The PDK used here is IHP SG13G2 with a modified .lib file: the timing, capacitance and power values were changed, while the .lef, .gds and wire RC files are unchanged. All results below are for the modified .lib, and differ from what the original PDK gives.

**config.mk**
```make
export PLATFORM = ihp-sg13g2
export DESIGN_NAME = serial_sum_collector
export DESIGN_NICKNAME = d
export VERILOG_FILES = /design/src/rtl/serial_sum_collector_pkg.sv /design/src/rtl/serial_sum_collector_sipo_shift_reg.sv /design/src/rtl/serial_sum_collector.sv
export SDC_FILE = /design/constraint.sdc
export NUM_CORES = 1
export LEC_CHECK = 0
export BUFFER_PORTS_ARGS = -buffer_cell sg13g2_buf_2
export CORE_AREA = 24 24 87 90
export CTS_BUF_LIST = sg13g2_buf_16
export DETAILED_ROUTE_END_ITERATION = 8
export DIE_AREA = 0 0 111 114
export LIB_FILES = /design/modified/sg13g2_stdcell_typ_1p20V_25C.lib
export PLACE_DENSITY = 0.53
export SYNTH_ARGS = -nofsm -noshare
export SYNTH_HDL_FRONTEND = slang
export SYNTH_SLANG_ARGS = --single-unit
```
**constraint.sdc**
```tcl
create_clock -name clk -period 2.12 [get_ports clk]
set_input_delay 0.212 -clock clk [delete_from_list [all_inputs] [get_ports clk]]
set_output_delay 0.212 -clock clk [all_outputs]
set_load 0.01 [all_outputs]
```
**src/rtl/serial_sum_collector_pkg.sv**
```systemverilog
// Shared definitions for the bit-serial adder collector stage: FSM state
// encodings and the default word width. These encodings are also used by
// the adder's input shift registers, so keep the values fixed.
package serial_sum_collector_pkg;

    // Default operand/result width of the serial adder.
    localparam int DEFAULT_WIDTH = 4;

    // Collector FSM states. The encodings are fixed so that other blocks can
    // decode them directly.
    typedef enum logic [1:0] {
        IDLE    = 2'd0,
        COLLECT = 2'd1,
        HOLD    = 2'd2
    } state_t;

endpackage : serial_sum_collector_pkg

```
**src/rtl/serial_sum_collector_sipo_shift_reg.sv**
```systemverilog
// Serial-in/parallel-out shift register. Bits enter at the MSB and move
// toward the LSB, so after WIDTH shifts of an LSB-first stream the register
// holds the word in natural bit order. clr has priority over shift_en.
module sipo_shift_reg #(
    parameter int WIDTH = 4
) (
    input  logic             clk,
    input  logic             rst_n,
    input  logic             clr,
    input  logic             shift_en,
    input  logic             bit_in,
    output logic [WIDTH-1:0] q
);

    // Shift register: clear on request, otherwise shift in one bit per enable.
    // NOTE: this is a small flop register rather than a RAM, so it takes the
    // async reset like any other control state.
    always_ff @(posedge clk or negedge rst_n) begin
        if (!rst_n) begin
            q <= '0;
        end else if (clr) begin
            // NOTE: non-blocking assignments here so every flop updates from
            // the pre-edge values; blocking would create order-dependent races.
            q <= '0;
        end else if (shift_en) begin
            q <= {bit_in, q[WIDTH-1:1]};
        end
    end

endmodule : sipo_shift_reg

```
**src/rtl/serial_sum_collector.sv**
```systemverilog
// Collector stage of the bit-serial adder. Assembles WIDTH LSB-first sum bits
// into a parallel word, captures the adder's final carry with the last bit,
// and offers the result on a valid/ready handshake. Bits or start requests
// that arrive while a result is still pending are dropped and flagged with a
// one-cycle overrun pulse (registered, so it appears the cycle after the drop).
module serial_sum_collector
    import serial_sum_collector_pkg::*;
#(
    parameter int WIDTH = DEFAULT_WIDTH
) (
    input  logic             clk,
    input  logic             rst_n,
    input  logic             start,
    input  logic             bit_in,
    input  logic             bit_valid,
    input  logic             carry_in,
    output logic [WIDTH-1:0] sum_out,
    output logic             carry_out,
    output logic             out_valid,
    input  logic             out_ready,
    output logic             busy,
    output logic             overrun
);

    // Bit counter only needs to reach WIDTH-1; it returns to 0 on the last bit.
    localparam int              CNT_W    = (WIDTH > 2) ? $clog2(WIDTH) : 1;
    localparam logic [CNT_W-1:0] LAST_CNT = CNT_W'(WIDTH - 1);
    localparam logic [CNT_W-1:0] CNT_ONE  = CNT_W'(1);

    state_t           state, state_nxt;
    logic [CNT_W-1:0] cnt, cnt_nxt;
    logic             sh_clr;
    logic             sh_en;
    logic             load_result;
    logic             overrun_nxt;
    logic [WIDTH-1:0] shreg;
    logic [WIDTH-1:0] word_full;
    logic             unused_shreg_lsb;

    sipo_shift_reg #(
        .WIDTH (WIDTH)
    ) u_sipo (
        .clk      (clk),
        .rst_n    (rst_n),
        .clr      (sh_clr),
        .shift_en (sh_en),
        .bit_in   (bit_in),
        .q        (shreg)
    );

    // The completed word is the shift register as it will look after the
    // final shift; capturing it directly keeps out_valid one cycle after the
    // last bit instead of two. The outgoing LSB is shifted out and not needed.
    assign word_full        = {bit_in, shreg[WIDTH-1:1]};
    assign unused_shreg_lsb = shreg[0];

    // Next-state, counter and datapath control decode.
    always_comb begin
        // NOTE: every output of this block gets a default first, so no path
        // leaves a signal unassigned and no latch is inferred.
        state_nxt   = state;
        cnt_nxt     = cnt;
        sh_clr      = 1'b0;
        sh_en       = 1'b0;
        load_result = 1'b0;
        overrun_nxt = 1'b0;

        unique case (state)
            IDLE: begin
                // Stray bits before a start are ignored silently.
                if (start) begin
                    state_nxt = COLLECT;
                    cnt_nxt   = '0;
                    sh_clr    = 1'b1;
                end
            end

            COLLECT: begin
                if (start) begin
                    // Abort the partial word; a same-cycle bit is discarded.
                    cnt_nxt = '0;
                    sh_clr  = 1'b1;
                end else if (bit_valid) begin
                    sh_en = 1'b1;
                    if (cnt == LAST_CNT) begin
                        load_result = 1'b1;
                        cnt_nxt     = '0;
                        state_nxt   = HOLD;
                    end else begin
                        cnt_nxt = cnt + CNT_ONE;
                    end
                end
            end

            HOLD: begin
                if (out_ready) begin
                    // Transfer completes; a same-cycle start chains the next word.
                    if (start) begin
                        state_nxt = COLLECT;
                        cnt_nxt   = '0;
                        sh_clr    = 1'b1;
                    end else begin
                        state_nxt = IDLE;
                    end
                end
                // Any bit in HOLD is lost, and so is a start that cannot be
                // honoured; both together still give a single pulse.
                overrun_nxt = bit_valid | (start & ~out_ready);
            end

            default: begin
                state_nxt = IDLE;
                cnt_nxt   = '0;
            end
        endcase
    end

    // FSM state, bit counter and overrun pulse registers.
    always_ff @(posedge clk or negedge rst_n) begin
        if (!rst_n) begin
            state   <= IDLE;
            cnt     <= '0;
            overrun <= 1'b0;
        end else begin
            state   <= state_nxt;
            cnt     <= cnt_nxt;
            overrun <= overrun_nxt;
        end
    end

    // Result register: loaded only on the last bit, frozen otherwise.
    always_ff @(posedge clk or negedge rst_n) begin
        if (!rst_n) begin
            sum_out   <= '0;
            carry_out <= 1'b0;
        end else if (load_result) begin
            sum_out   <= word_full;
            carry_out <= carry_in;
        end
    end

    // Status outputs decode straight from the state register, so they are
    // glitch-free and change only on clock edges or reset.
    assign out_valid = (state == HOLD);
    assign busy      = (state != IDLE);

endmodule : serial_sum_collector
```
**ihp-sg13g2_excerpts/config.mk**
```make
# Excerpt of ihp-sg13g2/config.mk
# A value set with ?= is a default, which the design's own settings replace.
export DONT_USE_CELLS += \
sg13g2_lgcp_1 \
sg13g2_sighold \
sg13g2_slgcp_1 \
sg13g2_dfrbp_2
export MIN_ROUTING_LAYER    ?= Metal2
export MAX_ROUTING_LAYER    ?= Metal5
```
**ihp-sg13g2_excerpts/tech.lef**
```lef
# Excerpt of ihp-sg13g2/lef/sg13g2_tech.lef
LAYER Metal2
  TYPE ROUTING ;
  DIRECTION VERTICAL ;
  PITCH 0.48 ;
  WIDTH 0.20 ;
END Metal2
LAYER Metal3
  TYPE ROUTING ;
  DIRECTION HORIZONTAL ;
  PITCH 0.42 ;
  WIDTH 0.20 ;
END Metal3
LAYER Metal4
  TYPE ROUTING ;
  DIRECTION VERTICAL ;
  PITCH 0.48 ;
  WIDTH 0.20 ;
END Metal4
LAYER Metal5
  TYPE ROUTING ;
  DIRECTION HORIZONTAL ;
  PITCH 0.42 ;
  WIDTH 0.20 ;
END Metal5
# Excerpt of ihp-sg13g2/lef/sg13g2_stdcell.lef
SITE CoreSite
  CLASS CORE ;
  SIZE 0.48 BY 3.78 ;
END CoreSite
```
**ihp-sg13g2_excerpts/setRC.tcl**
```tcl
# Excerpt of ihp-sg13g2/setRC.tcl
# Resistance in kohm and capacitance in pF, per um of wire. Final timing uses extracted values instead.
set_layer_rc -layer Metal2 -resistance 2.53519E-03 -capacitance 1.69121E-04
set_layer_rc -layer Metal3 -resistance 1.54329E-03 -capacitance 1.82832E-04
set_layer_rc -layer Metal4 -resistance 6.31424E-04 -capacitance 1.66454E-04
set_layer_rc -layer Metal5 -resistance 6.84051E-04 -capacitance 8.57431E-05
set_wire_rc -signal -resistance 2.07259E-03 -capacitance 1.73072E-04
set_wire_rc -clock -resistance 2.48603E-03 -capacitance 1.44812E-04
```
**ihp-sg13g2_excerpts/modified/cells.lib**
```liberty
/* Modified .lib (not the original IHP SG13G2 values) */
/* An excerpt, not the whole library; the values are the modified ones that the flow read. It holds,
   for a selection of cell families, the type with the most total area after synthesis of run 1.
   Some cells of the worst setup path after synthesis of run 1 are included. Some of that path's
   arcs have their delay table, with only the index points near the path's slews and loads. Where
   several tables fit an arc's edges, the slowest sets its delay; tables that set no delay on this
   path are left out. Further tables are examples, with their first few index points only. Other
   cells, attributes and tables are omitted. */
/* /design/modified/sg13g2_stdcell_typ_1p20V_25C.lib (modified) */
library (sg13g2_stdcell_typ_1p20V_25C) {
  delay_model : table_lookup;
  capacitive_load_unit (1,pf);
  leakage_power_unit : "1pW";
  time_unit : "1ns";
  voltage_unit : "1V";
  nom_voltage : 1.2;
  power_lut_template (POWER_7x7ds1) {
    variable_1 : input_transition_time;
    variable_2 : total_output_net_capacitance;
  }
  lu_table_template (TIMING_DELAY_7x7ds1) {
    variable_1 : input_net_transition;
    variable_2 : total_output_net_capacitance;
  }
  power_lut_template (passive_POWER_7x1ds1) {
    variable_1 : input_transition_time;
  }
  cell (sg13g2_a21oi_1) {
    area : 9.072;
    cell_leakage_power : 175.15;
    pin (Y) {
      direction : "output";
      function : "!((A1*A2)+B1)";
      max_capacitance : 0.3;
      timing () {
        related_pin : "A1";
        timing_sense : negative_unate;
        timing_type : combinational;
        cell_rise (TIMING_DELAY_7x7ds1) {
          index_1 ("0.0186, 0.0966");
          index_2 ("0.001, 0.0234");
          values ( \
            "0.0534776, 0.203721", \
            "0.0828185, 0.240725" \
          );
        }
      }
    }
    pin (A1) {
      direction : "input";
      capacitance : 0.00301392;
    }
    pin (A2) {
      direction : "input";
      capacitance : 0.00304949;
    }
    pin (B1) {
      direction : "input";
      capacitance : 0.00287829;
    }
  }
  cell (sg13g2_and4_1) {
    area : 14.5152;
    cell_leakage_power : 151.909;
    pin (X) {
      direction : "output";
      function : "(A*B*C*D)";
      max_capacitance : 0.3;
      timing () {
        related_pin : "D";
        timing_sense : positive_unate;
        timing_type : combinational;
        cell_rise (TIMING_DELAY_7x7ds1) {
          index_1 ("0.0186, 0.0966, 0.174");
          index_2 ("0.001, 0.0234");
          values ( \
            "0.143859, 0.22919", \
            "0.172648, 0.258373", \
            "0.193791, 0.280595" \
          );
        }
      }
    }
    pin (A) {
      direction : "input";
      capacitance : 0.00248826;
    }
    pin (B) {
      direction : "input";
      capacitance : 0.00262058;
    }
    pin (C) {
      direction : "input";
      capacitance : 0.00261575;
    }
    pin (D) {
      direction : "input";
      capacitance : 0.00262411;
    }
  }
  cell (sg13g2_buf_8) {
    area : 23.5872;
    cell_leakage_power : 962.839;
    pin (X) {
      direction : "output";
      function : "A";
      max_capacitance : 2.4;
      timing () {
        related_pin : "A";
        timing_sense : positive_unate;
        timing_type : combinational;
        cell_rise (TIMING_DELAY_7x7ds1) {
          index_1 ("0.0186, 0.0966");
          index_2 ("0.001, 0.1872");
          values ( \
            "0.0832469, 0.191779", \
            "0.139581, 0.249866" \
          );
        }
        cell_fall (TIMING_DELAY_7x7ds1) {
          index_1 ("0.0186, 0.0966, 0.174");
          index_2 ("0.001, 0.1872");
          values ( \
            "0.0939308, 0.19159", \
            "0.149295, 0.248757", \
            "0.186156, 0.288842" \
          );
        }
      }
      internal_power () {
        related_pin : "A";
        rise_power (POWER_7x7ds1) {
          index_1 ("0.0186, 0.0966, 0.174");
          index_2 ("0.001, 0.1872, 0.312");
          values ( \
            "0.0394894, 0.0440058, 0.0442342", \
            "0.0387115, 0.0418367, 0.0429173", \
            "0.0391976, 0.0411826, 0.0414293" \
          );
        }
      }
    }
    pin (A) {
      direction : "input";
      capacitance : 0.00659565;
    }
  }
  cell (sg13g2_dfrbpq_1) {
    area : 48.9888;
    cell_leakage_power : 883.193;
    pin (Q) {
      direction : "output";
      function : "IQ";
      max_capacitance : 0.3;
      timing () {
        related_pin : "CLK";
        timing_sense : non_unate;
        timing_type : rising_edge;
        cell_fall (TIMING_DELAY_7x7ds1) {
          index_1 ("0.0186, 0.0966");
          index_2 ("0.001, 0.0234, 0.039");
          values ( \
            "0.240685, 0.326224, 0.38022", \
            "0.299355, 0.385091, 0.439301" \
          );
        }
      }
    }
    pin (CLK) {
      direction : "input";
      capacitance : 0.00213265;
      internal_power () {
        rise_power (passive_POWER_7x1ds1) {
          index_1 ("0.0186, 0.0966");
          values ( \
            "0.00950025, 0.00916803" \
          );
        }
      }
    }
    pin (D) {
      direction : "input";
      capacitance : 0.00109311;
    }
    pin (RESET_B) {
      direction : "input";
      capacitance : 0.00391673;
    }
    ff (IQ,IQN) {
      clear : "RESET_B'";
      clocked_on : "CLK";
      next_state : "D";
    }
  }
  cell (sg13g2_inv_1) {
    area : 5.4432;
    cell_leakage_power : 124.746;
    pin (Y) {
      direction : "output";
      function : "!(A)";
      max_capacitance : 0.3;
      timing () {
        related_pin : "A";
        timing_sense : negative_unate;
        timing_type : combinational;
        cell_rise (TIMING_DELAY_7x7ds1) {
          index_1 ("0.0186, 0.0966, 0.174");
          index_2 ("0.001, 0.0234");
          values ( \
            "0.0308471, 0.127345", \
            "0.0597501, 0.191068", \
            "0.074189, 0.241545" \
          );
        }
      }
    }
    pin (A) {
      direction : "input";
      capacitance : 0.00203589;
    }
  }
  cell (sg13g2_mux2_1) {
    area : 18.144;
    cell_leakage_power : 243.876;
    pin (X) {
      direction : "output";
      function : "(!S*A0)+(S*A1)";
      max_capacitance : 0.3;
      timing () {
        related_pin : "S";
        timing_sense : negative_unate;
        timing_type : combinational;
        when : "(A0 * !A1)";
        cell_fall (TIMING_DELAY_7x7ds1) {
          index_1 ("0.0186, 0.0966");
          index_2 ("0.001, 0.0234");
          values ( \
            "0.15524, 0.229246", \
            "0.192631, 0.266557" \
          );
        }
      }
      internal_power () {
        related_pin : "S";
        rise_power (POWER_7x7ds1) {
          index_1 ("0.0186, 0.0966, 0.174");
          index_2 ("0.001, 0.0234");
          values ( \
            "0.00644451, 0.00671473", \
            "0.00637966, 0.00663618", \
            "0.0063575, 0.00656376" \
          );
        }
      }
    }
    pin (A0) {
      direction : "input";
      capacitance : 0.00294738;
    }
    pin (A1) {
      direction : "input";
      capacitance : 0.00305769;
    }
    pin (S) {
      direction : "input";
      capacitance : 0.00535333;
    }
  }
  cell (sg13g2_nand3_1) {
    area : 9.072;
    cell_leakage_power : 184.832;
    pin (Y) {
      direction : "output";
      function : "!(A*B*C)";
      max_capacitance : 0.3;
      timing () {
        related_pin : "A";
        timing_sense : negative_unate;
        timing_type : combinational;
        cell_rise (TIMING_DELAY_7x7ds1) {
          index_1 ("0.0186, 0.0966");
          index_2 ("0.001, 0.0234");
          values ( \
            "0.0312547, 0.109052", \
            "0.0601389, 0.161489" \
          );
        }
      }
    }
    pin (A) {
      direction : "input";
      capacitance : 0.00299496;
    }
    pin (B) {
      direction : "input";
      capacitance : 0.00312987;
    }
    pin (C) {
      direction : "input";
      capacitance : 0.00309834;
    }
  }
  cell (sg13g2_nor2_2) {
    area : 10.8864;
    pin (Y) {
      direction : "output";
      function : "!(A+B)";
      max_capacitance : 0.3;
      timing () {
        related_pin : "A";
        timing_sense : negative_unate;
        timing_type : combinational;
        cell_rise (TIMING_DELAY_7x7ds1) {
          index_1 ("0.0186, 0.0966, 0.174");
          index_2 ("0.001, 0.0234");
          values ( \
            "0.0539706, 0.145498", \
            "0.0859375, 0.18755", \
            "0.102189, 0.2202" \
          );
        }
      }
    }
    pin (A) {
      direction : "input";
      capacitance : 0.00644169;
    }
    pin (B) {
      direction : "input";
      capacitance : 0.0062208;
    }
  }
  cell (sg13g2_nor2b_1) {
    area : 9.072;
    cell_leakage_power : 274.844;
    pin (Y) {
      direction : "output";
      function : "!(A+!B_N)";
      max_capacitance : 0.3;
    }
    pin (A) {
      direction : "input";
      capacitance : 0.00324506;
    }
    pin (B_N) {
      direction : "input";
      capacitance : 0.00251518;
    }
  }
  cell (sg13g2_o21ai_1) {
    area : 9.072;
    cell_leakage_power : 140.57;
    pin (Y) {
      direction : "output";
      function : "!((A1+A2)*B1)";
      max_capacitance : 0.3;
      timing () {
        related_pin : "A1";
        timing_sense : negative_unate;
        timing_type : combinational;
        cell_rise (TIMING_DELAY_7x7ds1) {
          index_1 ("0.0186, 0.0966");
          index_2 ("0.001, 0.0234, 0.039");
          values ( \
            "0.0594889, 0.199028, 0.294576", \
            "0.08486, 0.227868, 0.323668" \
          );
        }
      }
    }
    pin (A1) {
      direction : "input";
      capacitance : 0.00246123;
    }
    pin (A2) {
      direction : "input";
      capacitance : 0.00243864;
    }
    pin (B1) {
      direction : "input";
      capacitance : 0.00234303;
    }
  }
  cell (sg13g2_or2_2) {
    area : 10.8864;
    cell_leakage_power : 265.628;
    pin (X) {
      direction : "output";
      function : "(A+B)";
      max_capacitance : 0.6;
      timing () {
        related_pin : "A";
        timing_sense : positive_unate;
        timing_type : combinational;
        cell_rise (TIMING_DELAY_7x7ds1) {
          index_1 ("0.0186, 0.0966, 0.174");
          index_2 ("0.001, 0.0468");
          values ( \
            "0.10719, 0.222481", \
            "0.174076, 0.290605", \
            "0.219768, 0.339747" \
          );
        }
      }
    }
    pin (A) {
      direction : "input";
      capacitance : 0.00248065;
    }
    pin (B) {
      direction : "input";
      capacitance : 0.00230647;
    }
  }
}
```
The following results are with the modified .lib, not the original.
Word level (Yosys, flattened, before mapping)
Cells that the tools add are included.
Widths: inputs -> output; s select.
{"block": "totals", "regBits": 14, "in_bits": 7, "output_inout_bits": 8, "word_cells": 51}
{"block": "op_classes", "add_sub_neg": 1, "eq_ne": 9, "muxes": 26, "bitwise_logic": 3, "reduce_logical": 6}
{"op": "$mux 2", "count": 10}
{"op": "$pmux 2 s3", "count": 2}
{"op": "$mux 1", "count": 11}
{"op": "$mux 4", "count": 2}
{"op": "$ne 2x2->1 const B", "count": 4}
{"op": "$reduce_and 5->1", "count": 1}
{"op": "$eq 2x2->1 const B", "count": 2}
{"op": "$reduce_bool 2->1", "count": 2}
{"op": "$ne 3x3->1 const B", "count": 1}
{"op": "$add 2x1->2 const B", "count": 1}
{"op": "$eq 2x1->1 const B", "count": 1}
{"op": "$logic_not 2->1", "count": 1}
{"op": "$ne 2x1->1 const B", "count": 1}
{"op": "$pmux 1 s2", "count": 1}
{"op": "$reduce_and 2->1", "count": 1}
{"op": "$reduce_or 2->1", "count": 1}
{"op": "$and 1x1->1", "count": 1}
{"op": "$not 1->1", "count": 1}
{"op": "$or 1x1->1", "count": 1}

Depth between registers and ports, before layout
Gate-level depths: netlist of run 1.
{"block": "logic_depth", "word_depth": 5, "depth_mapped": 5, "ltp_nobuf": 3}

Hierarchy
A second synthesis of run 1 with hierarchy kept.
{"block": "hier_totals", "hier_cells": 66, "hier_area_um2": 1264.6}
{"mod": "serial_sum_collector", "n_inst": 1, "cells_per_inst": 49, "area_each_um2": 943.5, "seq_area_each_um2": 489.9}
{"mod": "sipo_shift_reg", "n_inst": 1, "cells_per_inst": 17, "area_each_um2": 321.1, "seq_area_each_um2": 196.0}

Worst setup path before layout of run 1
Ideal clock, no wire load.
{"block": "synth_timing", "path_kind": "reg-to-reg", "from": "register state[1]", "to": "register carry_out", "setup_time_ns": 0.192, "arrival_time_ns": 0.988, "required_time_ns": 1.928, "slack_ns": 0.940, "stages_incl_launch_ff": 6, "path_buffers": 2, "period_less_slack_ns": 1.180, "path_cell_list": "dfrbpq_1 -> buf_8 -> nor2_2 -> and4_1 -> buf_8 -> mux2_1"}
{"block": "synth_via", "elab_chain_cells": 2}
{"item": "start, declared", "line_no": "serial_sum_collector.sv:30", "source": "state_t state, state_nxt;"}
{"item": "start signal, assigned", "line_no": "serial_sum_collector.sv:125", "source": "state <= state_nxt;"}
{"item": "$eq 2x1->1", "line_no": "serial_sum_collector.sv:68", "source": "unique case (state)"}
{"item": "$mux 1", "line_no": "serial_sum_collector.sv:68"}
{"item": "end signal, assigned", "line_no": "serial_sum_collector.sv:138", "source": "carry_out <= carry_in;"}
{"item": "end, declared", "line_no": "serial_sum_collector.sv:18", "source": "output logic carry_out,"}
Every way passes these cells.
A chain may end at the register's enable or synchronous reset.

Worst setup path after layout of run 1
{"block": "layout_timing", "from": "register state[1]", "to": "output out_valid"}
{"block": "layout_via", "elab_chain_cells": 1}
{"item": "$eq 2x2->1", "line_no": "serial_sum_collector.sv:144", "source": "assign out_valid = (state == HOLD);"}
{"item": "end, declared", "line_no": "serial_sum_collector.sv:19", "source": "output logic out_valid,"}
Every way passes these cells.

The excerpt's cells in the synthesized netlist of run 1
{"cell_type": "dfrbpq_1", "count": 13, "total_area_um2": 636.9}
{"cell_type": "buf_8", "count": 4, "total_area_um2": 94.3}
{"cell_type": "mux2_1", "count": 5, "total_area_um2": 90.7}
{"cell_type": "o21ai_1", "count": 9, "total_area_um2": 81.6}
{"cell_type": "nand3_1", "count": 5, "total_area_um2": 45.4}
{"cell_type": "a21oi_1", "count": 3, "total_area_um2": 27.2}
{"cell_type": "nor2b_1", "count": 3, "total_area_um2": 27.2}
{"cell_type": "inv_1", "count": 4, "total_area_um2": 21.8}
{"cell_type": "and4_1", "count": 1, "total_area_um2": 14.5}
{"cell_type": "nor2_2", "count": 1, "total_area_um2": 10.9}
{"cell_type": "or2_2", "count": 1, "total_area_um2": 10.9}
{"cell_type": "types not in the excerpt (7)", "count": 12, "total_area_um2": 127.0}
{"cell_type": "total", "count": 61, "total_area_um2": 1188.4}

Slew, load and delay along the worst setup path after synthesis of run 1
Ideal clock, no wire load.
{"block": "synth_launch", "path_kind": "reg-to-reg", "launch_clk_at_ns": 0.0000}
{"cell_type": "dfrbpq_1", "pins": "CLK->Q", "edge_in_out": "rise->fall", "in_slew_ns": 0.0000, "load_pF": 0.0065, "cell_delay_ns": 0.2476}
{"cell_type": "buf_8", "pins": "A->X", "edge_in_out": "fall->fall", "in_slew_ns": 0.0472, "load_pF": 0.0248, "cell_delay_ns": 0.1268}
{"cell_type": "nor2_2", "pins": "A->Y", "edge_in_out": "fall->rise", "in_slew_ns": 0.0384, "load_pF": 0.0148, "cell_delay_ns": 0.1199}
{"cell_type": "and4_1", "pins": "D->X", "edge_in_out": "rise->rise", "in_slew_ns": 0.1086, "load_pF": 0.0067, "cell_delay_ns": 0.1978}
{"cell_type": "buf_8", "pins": "A->X", "edge_in_out": "rise->rise", "in_slew_ns": 0.0566, "load_pF": 0.0297, "cell_delay_ns": 0.1275}
{"cell_type": "mux2_1", "pins": "S->X", "edge_in_out": "rise->fall", "in_slew_ns": 0.0445, "load_pF": 0.0011, "cell_delay_ns": 0.1680}
{"block": "synth_path_end", "arrival_time_ns": 0.9876, "required_time_ns": 1.9280, "slack_ns": 0.9404}

The following results are with the modified .lib, not the original.
==> reports/metrics.csv, run 1 <==
stage,metric,value,unit
grt,largest net degree at the start of global routing,9,
route,DRT iter0 DRCs,25,
layout,antenna cells,0,
sta,Fmax achieved,757,MHz
sta,final setup violation count,0,
place,hpwl dp,1510,um
sta,max_slew headroom,91.1,%
worst_setup_path,Worst Reg-to-Reg Cells,3,
sta,final clock skew,0.000262,ns
worst_setup_path,worst endpoint required time,1.91,ns
floorplanning,Initial Util,31.3,%
layout,Final Cell Area,1380,um2
grt,total global routing overflow,0,
route,routed len/inst,23.9,um
floorplanning,# rows,16,
layout,Final Util,36.4,%
route,Metal4 wire len,12,um
power,Switching Share,13.0,%
route,DR WL Metal3,988,um
layout,"most common cell after layout, fill and taps aside",buf_2,
outcome,run status,finished clean,
place,Placed Instances,74,
sta,Final Hold Viols,0,
layout,area grow syn2layout,16.5,%
cts,H-tree depth,1,
cts,Clock Latency Late Sink,0.18,ns
route,remaining routing DRC violations,0,
route,router iterations before antenna repair,4,
route,via count,452,
floorplanning,core area,3800,um2
sta,Hold WS,0.262,ns
cts,TritonCTS Buffers,3,
layout,ratio of cells with drive above 1 in the final layout,24.4,%
min_path,Worst Min Path Start,bit_in,
worst_setup_path,CP max FO,8,
yosys,#FFs+latches synth,13,
grt,initial antenna violation count,0,
yosys,register area share after synthesis,53.6,%
cts,postcts setup bufs,0,
yosys,Mean Syn Cell Area,19.5,um2
worst_setup_path,R2R Setup Slk,0.82,ns
power,internal power,0.544,mW
cts,Max Buffers Root-to-Sink,2,
worst_setup_path,kind of critical path,flip-flop to primary output,
power,Leak,240,nW
power,Clock power frac,44.1,%
floorplanning,Die ar.,12700,um2
floorplanning,DIE WIDTH,111,um
layout,fin nets,86,
power,Pwr Density,452,nW/um2
worst_setup_path,slowest cell delay on critical path,0.40,ns
min_path,Hold Path Sink,u_sipo.q[3],
grt,GRT Total Usage,2.22,%
floorplanning,Taps Inserted,0,
worst_setup_path,"critical path, cell by cell",nor2b_1 -> buf_2,
grt,number of global-route vias before repair,498,
sta,max-fanout violation count,0,
route,routed vias/inst,5.79,
cts,CTS tree,built,
yosys,syn_nets,68,
cts,clock sink count,13,
route,Detail Route Antenna Nets,0,
yosys,YS warnings,1,
power,sequential fraction of design power,49.6,%
power,sw power,0.0815,mW
worst_setup_path,CP Data Arrival Time,1.11,ns
sta,Sum Neg Setup Slack,0,ns
min_path,Hold Path Depth,3,
sta,PnR worst setup slack,0.800,ns
floorplanning,die height,114,um
power,maximum vdd ir drop,728,uV
cts,clk slew on worst S/H paths,0.03,ns
cts,root buf cell,buf_16,
worst_setup_path,Reg2Reg Capture Point,sum_out[3],
sta,pin slew with the least headroom to its limit,0.224,ns
cts,cts repair resizes,0,
place,area of placed instances,1240,um2
layout,final non-filler cell total,78,
floorplanning,IO Pins,15,
route,final WL,1870,um
worst_setup_path,startpoint type of the worst setup path,flip-flop,
sta,period utilisation layout,62.3,%
layout,"commonest non-fill, non-tap cells in the layout","buf_2, dfrbpq_1, o21ai_1",
yosys,Mapped Area,1190,um2
yosys,Yosys cell types,18,
sta,Final min period,1.32,ns
sta,fin. max-slew vios,0,
sta,RSZ-0062 raised after global routing,no,
route,wl on Metal2,866,um
yosys,Post-Synthesis Cells,61,
min_path,Worst Hold Class,primary input to flip-flop,
place,Post-Place Setup Slack,0.827,ns
worst_setup_path,Reg2Reg Launch Point,state[1],
place,Placer Congestion,0.494,
power,Final Power,0.626,mW
cts,CTS hold repair buffers,0,
grt,first-pass GRT wire length,3020,um
worst_setup_path,kind of end point of the critical path,primary output,
job,Max-cap violations,0,
power,Comb pwr share,6.3,%
worst_setup_path,"slowest stage cell, crit path",dfrbpq_1,
place,IO buf count,14,
## cell families after synthesis
logic type	share of synthesized area, %
flip-flops	53.6
buffers and inverters	9.77
AO/OA/AOI/OAI	12.2
AND/OR/NAND/NOR	16.8
multiplexers	7.63
## synthesized netlist by cell type
cell,instances,area (um2)
mux2_1,5,90.7
nand3b_1,2,25.4
nor2b_1,3,27.2
o21ai_1,9,81.6
a21oi_1,3,27.2
a21o_1,2,25.4
buf_8,4,94.3
nand3_1,5,45.4
inv_1,4,21.8
dfrbpq_1,13,637
and2_1,1,9.07
a22oi_1,1,10.8
nand2b_1,4,36.3
nor2_1,1,7.26
and3_1,1,12.7
nor2_2,1,10.9
and4_1,1,14.5
or2_2,1,10.9
## state kept, by name (all words and copies together), names as in the netlist
name       cells
overrun        1
u_sipo.q       3
sum_out        4
carry_out      1
state          2
cnt            2
## power groups by stage
stage / clock [mW] / sequential [mW] / combinational (mW)
after global routing: 0.291 / 0.312 / 0.0448
after floorplan: 0 / 0.313 / 0.0218
after detailed placement: 0 / 0.313 / 0.0402
after CTS: 0.280 / 0.311 / 0.0404
final: 0.276 / 0.310 / 0.0393
after global placement: 0 / 0.314 / 0.0405
## layer usage
layer | track usage (%) | part of all wire, % | vias to the layer above
Metal1 | - | - | 254
Metal2 | 4.78 | 46 | 196
Metal3 | 4.15 | 53 | 2
Metal4 | 0 | 0.64 | 0
Metal5 | 0 | 0 | -
## area by class of cell
type                    count  area (um2)
fillers                   246        2420
flip-flops and latches     13         637
multi-input cells          40         435
repair buffers             17         149
clock buffers               3         136
inverters                   4        21.8
clock inverters             1        5.44
## worst max path at each step
| stage | from | end | slack (ns) | cells after the start |
|---|---|---|---|---|
| after floorplan | state[1] | carry_out | 0.94 | 5 |
| after global placement | state[1] | sum_out[3] | 0.88 | 3 |
| after detailed placement | state[1] | sum_out[2] | 0.83 | 3 |
| after CTS | state[1] | out_valid | 0.80 | 2 |
| after global routing | state[0] | out_valid | 0.71 | 3 |
| final | state[1] | out_valid | 0.80 | 2 |
## worst max-delay path, delay by kind of cell, from the launching register on
kind	cells	cell delay (ns)
flip-flops	1	0.40
AND/OR/NAND/NOR	1	0.31
buffers and inverters	1	0.22
Power figures use the tool's default switching activity.
==> run 2: changes to the inputs <==
--- a/config.mk
+++ b/config.mk
@@ -5,6 +5,7 @@
 export SDC_FILE = /design/constraint.sdc
 export NUM_CORES = 1
 export LEC_CHECK = 0
+export ABC_AREA = 1
 export BUFFER_PORTS_ARGS = -buffer_cell sg13g2_buf_2
 export CORE_AREA = 24 24 87 90
 export CTS_BUF_LIST = sg13g2_buf_16
==> constraint.sdc (replaced) <==
create_clock -name clk -period 1.14 [get_ports clk]
set_input_delay 0.114 -clock clk [delete_from_list [all_inputs] [get_ports clk]]
set_output_delay 0.114 -clock clk [all_outputs]
set_load 0.01 [all_outputs]
The following results are with the modified .lib, not the original.
==> reports/metrics.csv, run 2 <==
stage,metric,value,unit,change
yosys,register area share after synthesis,56.6,%,+3.0 points
yosys,main area contributors after synthesis,"dfrbpq_1, o21ai_1, nand2_1, inv_1, nand3_1",,
cts,clk slew on worst S/H paths,0.03,ns,about the same
yosys,Synth area leader,dfrbpq_1,,
cts,root buf cell,buf_16,,
grt,total global routing overflow,0,,unchanged
place,hpwl dp,1740,um,+15%
sta,Hold WS,0.162,ns,-0.100 ns
cts,TritonCTS Buffers,3,,unchanged
sta,max_slew headroom,91.6,%,+0.56 points
layout,ratio of cells with drive above 1 in the final layout,27.3,%,+2.9 points
sta,fin. max-slew vios,0,,unchanged
sta,max-fanout violation count,0,,unchanged
layout,fin nets,107,,+24%
floorplanning,die height,114,um,unchanged
floorplanning,DIE WIDTH,111,um,unchanged
grt,initial antenna violation count,0,,unchanged
sta,pin slew with the least headroom to its limit,0.210,ns,-0.0141 ns
layout,max reg flops,4,,unchanged
outcome,run status,finished clean,,
route,routed vias/inst,5.70,,-1.7%
floorplanning,core area,3800,um2,unchanged
sta,Fmax achieved,929,MHz,
worst_setup_path,startpoint type of the worst setup path,flip-flop,,
yosys,#FFs+latches synth,13,,unchanged
min_path,Worst Hold Class,primary input to flip-flop,,
job,Max-cap violations,0,,unchanged
worst_setup_path,CP top delay family,buffers and inverters,,
layout,antenna cells,0,,unchanged
yosys,syn_nets,77,,+13%
yosys,Yosys cell types,15,,-3
sta,Final min period,1.08,ns,
route,remaining routing DRC violations,0,,unchanged
layout,"most common cell after layout, fill and taps aside",o21ai_1,,
route,via count,564,,+25%
yosys,Synth top cells by count,"o21ai_1, dfrbpq_1, inv_1, nand2_1, nand3_1",,
place,Placer Congestion,0.494,,-0.18%
sta,Final Hold Viols,0,,unchanged
yosys,Mapped Area,1120,um2,-5.3%
grt,first-pass GRT wire length,3530,um,+17%
sta,final setup violation count,0,,unchanged
layout,top flop regs,"sum_out (4), u_sipo.q (3)",,
power,Pwr Density,947,nW/um2,+110%
yosys,YS warnings,1,,unchanged
route,Detail Route Antenna Nets,0,,unchanged
worst_setup_path,worst endpoint required time,1.03,ns,-0.88 ns
cts,clock sink count,13,,unchanged
floorplanning,Die ar.,12700,um2,unchanged
route,routed len/inst,21.8,um,-9.0%
grt,largest net degree at the start of global routing,9,,unchanged
power,maximum vdd ir drop,1880,uV,+160%
place,IO buf count,14,,unchanged
sta,period utilisation layout,94.4,%,
layout,final non-filler cell total,99,,+27%
worst_setup_path,kind of critical path,flip-flop to primary output,,
layout,"commonest non-fill, non-tap cells in the layout","o21ai_1, buf_2, dfrbpq_1",,
route,DRT iter0 DRCs,44,,+76%
cts,CTS tree,built,,
yosys,cell with the most instances after synthesis,o21ai_1,,
yosys,Mean Syn Cell Area,16.1,um2,-18%
layout,# fillers,249,,+1.2%
worst_setup_path,slowest cell delay on critical path,0.31,ns,-0.09 ns
floorplanning,IO Pins,15,,unchanged
grt,GRT Total Usage,2.51,%,+0.30 points
sta,final clock skew,0.000291,ns,+0.0000290 ns
yosys,main flop type after synthesis,dfrbpq_1,,
worst_setup_path,CP max FO,4,,-4
route,final WL,2160,um,+15%
cts,Max Buffers Root-to-Sink,2,,unchanged
cts,H-tree depth,1,,unchanged
worst_setup_path,"slowest stage cell, crit path",dfrbpq_2,,
worst_setup_path,kind of end point of the critical path,primary output,,
worst_setup_path,CP Data Arrival Time,0.96,ns,-0.15 ns
sta,RSZ-0062 raised after global routing,yes,,
route,router iterations before antenna repair,4,,unchanged
place,Placed Instances,91,,+23%
power,Leak,232,nW,-3.3%
layout,Biggest register,sum_out,,
yosys,Post-Synthesis Cells,70,,+15%
layout,area grow syn2layout,31.8,%,
floorplanning,Initial Util,29.6,%,-1.7 points
floorplanning,# rows,16,,unchanged
floorplanning,Taps Inserted,0,,unchanged
grt,number of global-route vias before repair,582,,+17%
worst_setup_path,buffers plus inverters on the worst setup path,3,,+2
cts,Clock Latency Late Sink,0.18,ns,about the same
worst_setup_path,"critical path, cell by cell",inv_2 -> nor2_1 -> buf_1 -> buf_2,,
yosys,Yosys top cell area share,56.6,%,+3.0 points
==> run 2: cell types whose count changed after synthesis, moves of 2 or more <==
cell	change
inv_2	+2
nand3_1	-2
nand2b_1	-3
inv_1	+3
nor3_1	+2
o21ai_1	+16
nor2b_1	-3
a21o_1	-2
mux2_1	-5
nand2_1	+7
buf_8	-4
==> run 2: metrics by stage <==
step	worst slack, ns	total power, mW	TNS [ns]	utilization (%)	area, um2
3_5_place_dp	0.00956	0.883	0	34.3	1300
5_1_grt	-0.0345	1.47	-0.130	39.0	1480
2_1_floorplan	0.0686	0.784	0	-	1120
4_1_cts	0.00844	1.40	0	38.4	1460
3_3_place_gp	0.0454	0.881	0	34.3	1300
6_report	0.0637	1.40	0	39.0	1480
==> run 2: final cells by class <==
| type | count | area (um2) | share of cell area [%] |
|---|---|---|---|
| repair buffers | 25 | 212 | 14.3 |
| flip-flops and latches | 13 | 640 | 43.2 |
| inverters | 11 | 81.6 | 5.51 |
| clock inverters | 1 | 5.44 | 0.367 |
| clock buffers | 3 | 136 | 9.18 |
| multi-input cells | 46 | 406 | 27.4 |
==> run 2: cell families after synthesis <==
kind of cell	Yosys count	share of synthesized area, %
flip-flops	13	56.6
AND/OR/NAND/NOR	19	14.4
AO/OA/AOI/OAI	27	21.8
buffers and inverters	11	7.26
==> run 2: metal layers <==
metal	track usage (%)	routed length, um	vias to the layer above
Metal3	3.35	843	9
Metal5	0	0	-
Metal2	7.25	1290	251
Metal4	0	24	0
Metal1	-	-	304
==> run 2: final timing paths <==
path / start / slack, ns / end / cells past startpoint
worst min register to register: carry_out / 0.39 / carry_out / 2
max in group asynchronous: rst_n / 0.59 / overrun / 2
worst min-delay path: carry_in / 0.16 / carry_out / 3
worst max-delay path: state[1] / 0.06 / out_valid / 4
min in group asynchronous: rst_n / 0.26 / u_sipo.q[1] / 1
worst max register to register: state[0] / 0.08 / sum_out[1] / 5
==> run 2: timing repair <==
action	4_1_cts	5_1_grt
endpoints found under the setup margin	3	14
hold buffers	0	0
setup buffers	2	2
resized for setup	0	4
pin swaps	1	0
endpoints found under the hold margin	0	0
==> run 2: power breakdown <==
group / internal [mW] / total, mW / switching (mW)
sequential: 0.625 / 0.660 / 0.0351
clock: 0.411 / 0.510 / 0.0982
combinational: 0.103 / 0.235 / 0.132
==> run 2: worst min-delay path: stages <==
cell and delay, ns:
buf_2 0.08, inv_1 0.05, o21ai_1 0.05
